$ cat src/rtl/processor_8085_multi.sv
// Multi-cycle 8085-style core: FETCH/DECODE/EXECUTE sequencer with internal
// program memory and register file, run/stall control and a HALT state.
module processor_8085_multi #(
  parameter int DW     = 8,
  parameter int NREG   = 7,
  parameter int RAW    = 3,
  parameter int PAW    = 5,
  parameter int PDEPTH = 32
) (
  input  logic          clk,
  input  logic          rst_n,
  input  logic          run,
  output logic [DW-1:0] ACC,
  output logic          cy,
  output logic          z,
  output logic [PAW-1:0] pc,
  output logic          halted,
  output logic          instr_done
);

  typedef enum logic [1:0] {FETCH, DECODE, EXECUTE, HALT} state_t;

  localparam logic [3:0] OP_NOP = 4'h0, OP_MOVAR = 4'h1, OP_MOVRA = 4'h2, OP_MVI = 4'h3,
                         OP_ADD = 4'h4, OP_ADC = 4'h5, OP_SUB = 4'h6, OP_ANA = 4'h7,
                         OP_ORA = 4'h8, OP_XRA = 4'h9, OP_INR = 4'hA, OP_DCR = 4'hB,
                         OP_JMP = 4'hC, OP_JZ = 4'hD, OP_JC = 4'hE, OP_HLT = 4'hF;

  logic [DW+3:0] pmem [0:PDEPTH-1];
  logic [DW-1:0] regfile_8085 [0:NREG-1];

  state_t         state, state_next;
  logic [DW+3:0]  ir, fetch_word;
  logic [DW-1:0]  opr, operand;
  logic [3:0]     op;
  logic [DW-1:0]  imm;
  logic [RAW-1:0] ridx;
  logic [PAW-1:0] target;
  logic           ridx_ok;

  logic [DW-1:0]  acc_next;
  logic           cy_next, z_next, reg_we;
  logic [PAW-1:0] pc_next;
  logic [DW:0]    sum;

  assign op      = ir[DW+3:DW];
  assign imm     = ir[DW-1:0];
  assign ridx    = imm[RAW-1:0];
  assign target  = imm[PAW-1:0];
  assign ridx_ok = int'(ridx) < NREG;

  // Addresses beyond the populated memory fetch as NOP
  always_comb begin
    fetch_word = '0;
    if (int'(pc) < PDEPTH) fetch_word = pmem[pc];
  end

  always_comb begin
    operand = '0;
    if (ridx_ok) operand = regfile_8085[ridx];
  end

  always_comb begin
    state_next = state;
    case (state)
      FETCH:   state_next = DECODE;
      DECODE:  state_next = EXECUTE;
      EXECUTE: state_next = (op == OP_HLT) ? HALT : FETCH;
      HALT:    state_next = HALT;
      default: state_next = FETCH;
    endcase
  end

  // Flags consumed here are the registered values from before this EXECUTE
  always_comb begin
    acc_next = ACC;
    cy_next  = cy;
    z_next   = z;
    pc_next  = pc;
    reg_we   = 1'b0;
    sum      = '0;
    case (op)
      OP_NOP:   ;
      OP_MOVAR: acc_next = opr;
      OP_MOVRA: reg_we = ridx_ok;
      OP_MVI:   acc_next = imm;
      OP_ADD: begin
        sum = {1'b0, ACC} + {1'b0, opr};
        {cy_next, acc_next} = sum;
        z_next = (sum[DW-1:0] == '0);
      end
      OP_ADC: begin
        sum = {1'b0, ACC} + {1'b0, opr} + {{DW{1'b0}}, cy};
        {cy_next, acc_next} = sum;
        z_next = (sum[DW-1:0] == '0);
      end
      OP_SUB: begin
        sum = {1'b0, ACC} - {1'b0, opr};
        {cy_next, acc_next} = sum;
        z_next = (sum[DW-1:0] == '0);
      end
      OP_ANA: begin
        acc_next = ACC & opr;
        cy_next  = 1'b0;
        z_next   = ((ACC & opr) == '0);
      end
      OP_ORA: begin
        acc_next = ACC | opr;
        cy_next  = 1'b0;
        z_next   = ((ACC | opr) == '0);
      end
      OP_XRA: begin
        acc_next = ACC ^ opr;
        cy_next  = 1'b0;
        z_next   = ((ACC ^ opr) == '0);
      end
      OP_INR: begin
        acc_next = ACC + DW'(1);
        z_next   = (acc_next == '0);
      end
      OP_DCR: begin
        acc_next = ACC - DW'(1);
        z_next   = (acc_next == '0);
      end
      OP_JMP:   pc_next = target;
      OP_JZ:    if (z)  pc_next = target;
      OP_JC:    if (cy) pc_next = target;
      OP_HLT:   ;
      default:  ;
    endcase
  end

  always_ff @(posedge clk) begin
    if (!rst_n) begin
      state      <= FETCH;
      pc         <= '0;
      ACC        <= '0;
      cy         <= 1'b0;
      z          <= 1'b0;
      halted     <= 1'b0;
      instr_done <= 1'b0;
      ir         <= '0;
      opr        <= '0;
    end else begin
      instr_done <= 1'b0;
      if (run) begin
        state <= state_next;
        case (state)
          FETCH: begin
            ir <= fetch_word;
            pc <= pc + PAW'(1);
          end
          DECODE: opr <= operand;
          EXECUTE: begin
            ACC        <= acc_next;
            cy         <= cy_next;
            z          <= z_next;
            pc         <= pc_next;
            instr_done <= 1'b1;
            if (op == OP_HLT) halted <= 1'b1;
          end
          default: ;
        endcase
      end
    end
  end

  // Register file is deliberately not cleared by reset
  always_ff @(posedge clk) begin
    if (rst_n && run && state == EXECUTE && reg_we)
      regfile_8085[ridx] <= ACC;
  end

endmodule
$ cat config.mk
export PLATFORM = asap7
export DESIGN_NAME = processor_8085_multi
export DESIGN_NICKNAME = d
export VERILOG_FILES = /design/src/rtl/processor_8085_multi.sv
export SDC_FILE = /design/constraint.sdc
export NUM_CORES = 1
export LEC_CHECK = 0
export BUFFER_PORTS_ARGS = -buffer_cell BUFx2_ASAP7_75t_R
export CORE_MARGIN = 1.2
export CORE_UTILIZATION = 35
export CORNER = WC
export DETAILED_ROUTE_END_ITERATION = 8
export GPL_TIMING_DRIVEN = 1
export PLACE_DENSITY = 0.66
export RECOVER_POWER = 100
export SETUP_SLACK_MARGIN = 30.0
export SLEW_MARGIN = 15
export SYNTH_ARGS = -nofsm -noshare
export SYNTH_HDL_FRONTEND = slang
export SYNTH_SLANG_ARGS = --single-unit
$ cat constraint.sdc
# times in ps, capacitances in fF
create_clock -name clk -period 730 [get_ports clk]
set_clock_uncertainty 10 [all_clocks]
set_input_delay 73 -clock clk [delete_from_list [all_inputs] [get_ports clk]]
set_output_delay 73 -clock clk [all_outputs]
set_load 3 [all_outputs]
==> results.md, run 1 <==
* Initial Utilization at 0.3786
* Crit path DAT at 257 ps
* Number of DRC markers after the initial detailed-route iteration at 10
* Total die area at 44.82 sq um
* Number of global-route vias before repair at 403
* Horizontal die dimension at 6.695 um
* Startpoint type of the worst setup path: register
* I/O pin count at 20
* Total routing usage reported by global routing at 0.03375
* Initial DRT Pass Iterations at 2
* Wire length of the first global-routing pass at 179 um
* Pin count of the biggest net entering global routing at 9
* Max H-tree Level at 1
* Post-synthesis cell type with the largest combined area: DFFHQNx1
* Final Util at 0.4436
* Start-to-end type of the worst setup path: register to output pin
* VDD IR-drop max at 0.0008165 V
* IO buf count at 8
* Startpoint of the tightest hold check path: rst_n
* Synthesis warning total at 2
* Post-CTS setup-driven buffer insertion count at 0
* Routability Congestion at 0.4499
* Quantity of gates resized following cts at 0
* Worst slew margin relative to its limit at 0.7110
* Required time of the worst setup path at 647 ps
* Number of rows created at floorplan at 15
* Crit-path max FO at 6
* Syn Std Cell Area at 6.459 sq um
* Distinct cell type count after synthesis at 23
* Total Neg Setup Slack at 0 ps
* Count of nets after finishing at 65
* Post-layout total power at 22.13 uW
* Total gr overflow at 0
* Number of synthesized register bits at 8
* Uppermost signal routing layer after detailed routing: M5
* Worst hold-check slack at 49.68 ps
* Synth top area share at 0.3612
* Worst Slack Setup Final at 389.6 ps
* Hold-fix buffers at CTS at 0
* Number of filler cells placed in the layout at 94
* Area of the core at 17.06 sq um
* Detailed placement HPWL at 87.80 um
* Transition time of the tightest slew-check pin at 92.48 ps
* Category of the worst setup path capture point: output pin
* Via count of the routed design at 426
* Final setup violation count at 0
* Worst slack at placement at 434.0 ps
* Largest cells by area after synthesis: DFFHQNx1 36%, BUFx2 14%, AO31x2 7.2%, INVx1 4.7%, NAND3x2 4.5%
* Synthesis-to-layout area growth at 17.15%
* Height of the die at 6.695 um
* CTS tree: built
* Clock input transition at the sequential cells of the worst setup and hold paths at 24 ps
* Post-layout min period at 340.4 ps
* Hold WC Path Type: input port to register
* Share of the yosys chip area belonging to registers at 0.3612
* Hold Violations, Final at 0
* Cell chosen for the clock root: BUFx2
* Pins Over Slew Limit at 0
* Run status: finished clean
* Worst R2R Start: state[0]
* Antenna-violating nets left at 0
* Worst setup path startpoint: pc[0]
* Cells after Synth at 51
* Clk Latency, worst-skew pair at 55 ps
* Clk sinks at 8
* Fraction of final layout cells sized beyond drive strength 1 at 0.3500
* Ratio of final minimum period to clock period at 0.4663
* Vias per cell at 4.733
* Routed wirelength normalized by instance count at 1.256 um
* Leakage at 76.35 nW
* Routed wire length at 113 um
* Power density of the placed cells at 2924 nW/um^2
* Remaining DRCs at 0
* Wire length on M4 at 18 um
* Number of antenna diodes at 0
* Upper clock frequency limit at 2938 MHz
* RSZ-0062 raised after global routing: false
* Sum of routed wire segments on M2 at 43 um
* Number of buffers created by CTS at 3
* Maximum clock insertion buffer count at 2
* Number of violations of the max-capacitance limit at 0
* M3 routed WL at 43 um
* Per-instance average area after synthesis at 0.1266 sq um
==> cells by family after synthesis <==
group / share of synthesized area
buffers and inverters: 0.1919
and+or+nand+nor: 0.2393
AOI/OAI and AO/OA: 0.2009
DFF: 0.3612
other: 0.006772
==> Yosys cell counts <==
library cell / n
AND2x2: 1
AND3x1: 1
AND3x2: 1
AND3x4: 1
AND4x2: 1
AND5x1: 1
AO21x1: 2
AO21x2: 1
AO31x2: 2
AOI21x1: 2
BUFx2: 12
DFFHQNx1: 8
INVx1: 7
INVx2: 1
NAND2x1: 1
NAND3x2: 1
NOR2x1: 1
NOR3x1: 1
OA211x2: 1
OA21x2: 2
OR3x1: 1
OR5x1: 1
TIELOx1: 1
==> placed cells by master, fill, tap and decap left out <==
cell,Yosys,routed
NAND3x2,1,1
AO21x1,2,2
AND3x2,1,1
INVx1,7,8
AND4x2,1,1
TIELOx1,1,11
AND2x2,1,1
AND3x1,1,2
OR5x1,1,1
OA211x2,1,1
OA21x2,2,2
OR3x1,1,1
NOR2x1,1,1
AO31x2,2,2
AO21x2,1,1
NAND2x1,1,1
AOI21x1,2,2
NOR3x1,1,1
BUFx2,12,11
DFFHQNx1,8,8
AND5x1,1,1
==> cell type report <==
cell class,instances,area [sq um],share of cell area
Inverter,8,0.3499,0.04624
Tie cell,11,0.4811,0.06358
Multi-Input combinational cell,22,2.726,0.3603
Sequential cell,8,2.333,0.3083
Clock buffer,3,0.2187,0.02890
Timing Repair Buffer,8,0.5832,0.07707
Tap cell,30,0.8748,0.1156
==> flip-flops by register name, indices dropped and copies added (netlist names) <==
register and flops:
state 2, pc 5, instr_done 1
==> where the power goes <==
part	switching, mW	leakage (nW)	internal, mW	total [mW]
Sequential	0.000684	21.1	0.0109	0.0116
Clock	0.00339	2.83	0.00327	0.00666
Combinational	0.00259	52.4	0.00127	0.00392
Total	0.00667	76.3	0.0154	0.0221
==> final timing paths <==
path              cells after the start  slack [ps]    end
setup / recovery                      2         390  pc[0]
hold / removal                        2          50  pc[1]
setup reg to reg                      3         418  pc[4]
hold reg to reg                       1          90  pc[2]
==> worst max-delay path, cell delays in order (launching register included) <==
cell and delay, ps:
DFFHQNx1 96, INVx1 53, BUFx2 52
==> per-stage QoR <==
| step | cells | cell area (sq um) |
|---|---|---|
| finish | 90 | 7.567 |
| global placement | 87 | 7.480 |
| global route | 90 | 7.567 |
| detailed placement | 87 | 7.480 |
| CTS | 90 | 7.698 |
| floorplan | 61 | 6.896 |
==> metal layers <==
layer  GRT usage  vias up
M1             -      165
M2       0.06655      225
M3       0.05104       25
M4       0.03783       11
M5       0.01497        0
M6             0        0
M7             0        -
No activity file was read; power rests on OpenSTA's default activity.
==> run 2, diff against run 1 <==
==> constraint.sdc (replaced) <==
# times in ps, capacitances in fF
create_clock -name clk -period 340 [get_ports clk]
set_clock_uncertainty 10 [all_clocks]
set_input_delay 34 -clock clk [delete_from_list [all_inputs] [get_ports clk]]
set_output_delay 34 -clock clk [all_outputs]
set_load 3 [all_outputs]
==> run 2 against run 1 <==
Effect of this change: sequential power grew 110%; clock power grew 110%; largest cell class unchanged; non-clock buffer count is the same.
==> results.md, run 2 (same netlist as run 1, synthesis figures left out) <==
* Run status: finished clean
* Portion of total power attributed to sequential cells at 0.522 (about the same)
* Commonest non-fill, non-tap cells in the layout: 11 x TIELOx1, 11 x BUFx2, 8 x INVx1, 8 x DFFHQNx1
* Total gr overflow at 0 (unchanged)
* CTS tree: built
* Number of DRC markers after the initial detailed-route iteration at 0 (-10)
* Initial DRT Pass Iterations at 1 (-1)
* Number of buffers created by CTS at 3 (unchanged)
* CP Cell Sequence: INVx1 > BUFx2
* Routed wire length at 109 um (-3.5%)
* Ratio of final minimum period to clock period at 0.8911
* Number of antenna diodes at 0 (unchanged)
* Height of the die at 6.695 um (unchanged)
* Number of flip-flops in the largest register at 5 (unchanged)
* Cell type of the slowest stage on the worst timing path: DFFHQNx1
* Pins Over Slew Limit at 0 (unchanged)
* RSZ-0062 raised after global routing: false
* Category of the worst setup path capture point: output pin
* Power density of the placed cells at 6192 nW/um^2 (+110%)
* IO buf count at 8 (unchanged)
* Initial Utilization at 0.3786 (unchanged)
* Wire length of the first global-routing pass at 172 um (-3.9%)
* Clk sinks at 8 (unchanged)
* Cell chosen for the clock root: BUFx2
* Register containing the most flip-flops in the final layout: pc
* Crit-path max FO at 6 (unchanged)
* Post-CTS setup-driven buffer insertion count at 0 (unchanged)
* Clock input transition at the sequential cells of the worst setup and hold paths at 24 ps (about the same)
* Crit path DAT at 259 ps (+2 ps)
* Routed wirelength normalized by instance count at 1.211 um (-3.5%)
* Detailed placement HPWL at 84.40 um (-3.9%)
* Maximum clock insertion buffer count at 2 (unchanged)
* Logic pwr share at 0.182 (+0.005)
* Count of nets after finishing at 65 (unchanged)
* Via count of the routed design at 417 (-2.1%)
* Max H-tree Level at 1 (unchanged)
* Synthesis-to-layout area growth at 18.96%
* Required time of the worst setup path at 296 ps (-351 ps)
* Largest registers in the final layout: pc x5, state x2, instr_done x1
* Startpoint type of the worst setup path: register
* Area of the core at 17.06 sq um (unchanged)
* Quantity of gates resized following cts at 0 (unchanged)
* Hold WC Path Type: input port to register
* Total routing usage reported by global routing at 0.03208 (-0.001668)
* Pin count of the biggest net entering global routing at 9 (unchanged)
* Antenna-violating nets left at 0 (unchanged)
* Vias per cell at 4.633 (-2.1%)
* Transition time of the tightest slew-check pin at 96.69 ps (+4.212 ps)
* Top Family by Delay on Critical Path: buffers and inverters
* Upper clock frequency limit at 3301 MHz
* VDD IR-drop max at 0.001284 V (+57%)
* Sum of buffers and inverters on the critical path at 2 (unchanged)
* Final setup violation count at 0 (unchanged)
* Sw Share at 0.2979 (-0.003399)
* Start-to-end type of the worst setup path: register to output pin
* Number of global-route vias before repair at 425 (+5.5%)
* Hold Violations, Final at 0 (unchanged)
* Post-layout total power at 47.58 uW (+120%)
* Horizontal die dimension at 6.695 um (unchanged)
* Leakage at 77.96 nW (+2.1%)
* I/O pin count at 20 (unchanged)
* Cell internal pwr at 33.33 uW (+120%)
* Switching power of the nets at 14.17 uW (+110%)
* Hold-fix buffers at CTS at 0 (unchanged)
* Total Neg Setup Slack at 0 ps (unchanged)
* Peak per-stage delay on the critical path at 96 ps (about the same)
* Final Util at 0.4504 (+0.006837)
* Routability Congestion at 0.4499 (unchanged)
* Clock power frac at 0.296 (-0.005)
* Fraction of final layout cells sized beyond drive strength 1 at 0.3667 (+0.01667)
* Area after detailed placement at 7.480 sq um (unchanged)
* Clk Latency, worst-skew pair at 54 ps (about the same)
* Post-layout min period at 303.0 ps
* Number of filler cells placed in the layout at 96 (+2.1%)
* Worst slew margin relative to its limit at 0.6979 (-0.01316)
* Number of violations of the max-capacitance limit at 0 (unchanged)
* Remaining DRCs at 0 (unchanged)
* Total die area at 44.82 sq um (unchanged)
* Number of rows created at floorplan at 15 (unchanged)
* Post-Layout Inst Area at 7.684 sq um (+1.5%)
-- run 2: layer usage --
| layer | wire, um | part of all wire | track usage | up-vias |
|---|---|---|---|---|
| M5 | 5 | 0.046 | 0.01996 | 0 |
| M2 | 42 | 0.39 | 0.05726 | 210 |
| M3 | 46 | 0.42 | 0.05695 | 29 |
| M7 | 0 | 0 | 0 | - |
| M4 | 15 | 0.14 | 0.02619 | 12 |
| M1 | - | - | - | 166 |
| M6 | 0 | 0 | 0 | 0 |
-- run 2: worst paths after layout --
path	cells past startpoint	start	to	slack, ps
worst max-delay path	2	pc[0]	pc[0]	37
worst max register to register	3	state[0]	pc[4]	48
worst min-delay path	2	rst_n	pc[1]	11
worst min register to register	1	pc[2]	pc[2]	91
-- run 2: layout make-up --
type,count,area (sq um),share of cell area
multi-input combinational,22,2.843,0.3700
sequential,8,2.333,0.3036
tap,30,0.8748,0.1139
timing repair buffer,8,0.5832,0.07590
tie,11,0.4811,0.06262
inverter,8,0.3499,0.04554
clock buffer,3,0.2187,0.02846
-- run 2: stage by stage --
stage	setup WS, ps	cells	hold WS (ps)
2_1_floorplan	50.66	61	26.86
3_3_place_gp	46.83	87	72.46
3_5_place_dp	43.62	87	72.08
4_1_cts	47.94	90	11.02
5_1_grt	28.72	90	9.978
6_report	37.03	90	10.75
-- run 2: power groups by stage --
| stage | Clock, mW | Combinational, mW | Sequential [mW] |
|---|---|---|---|
| 2_1_floorplan | 0 | 0.00863 | 0.0254 |
| 3_3_place_gp | 0 | 0.00859 | 0.0256 |
| 3_5_place_dp | 0 | 0.00857 | 0.0256 |
| 4_1_cts | 0.0142 | 0.00865 | 0.0249 |
| 5_1_grt | 0.0152 | 0.00916 | 0.0249 |
| 6_report | 0.0141 | 0.00868 | 0.0248 |
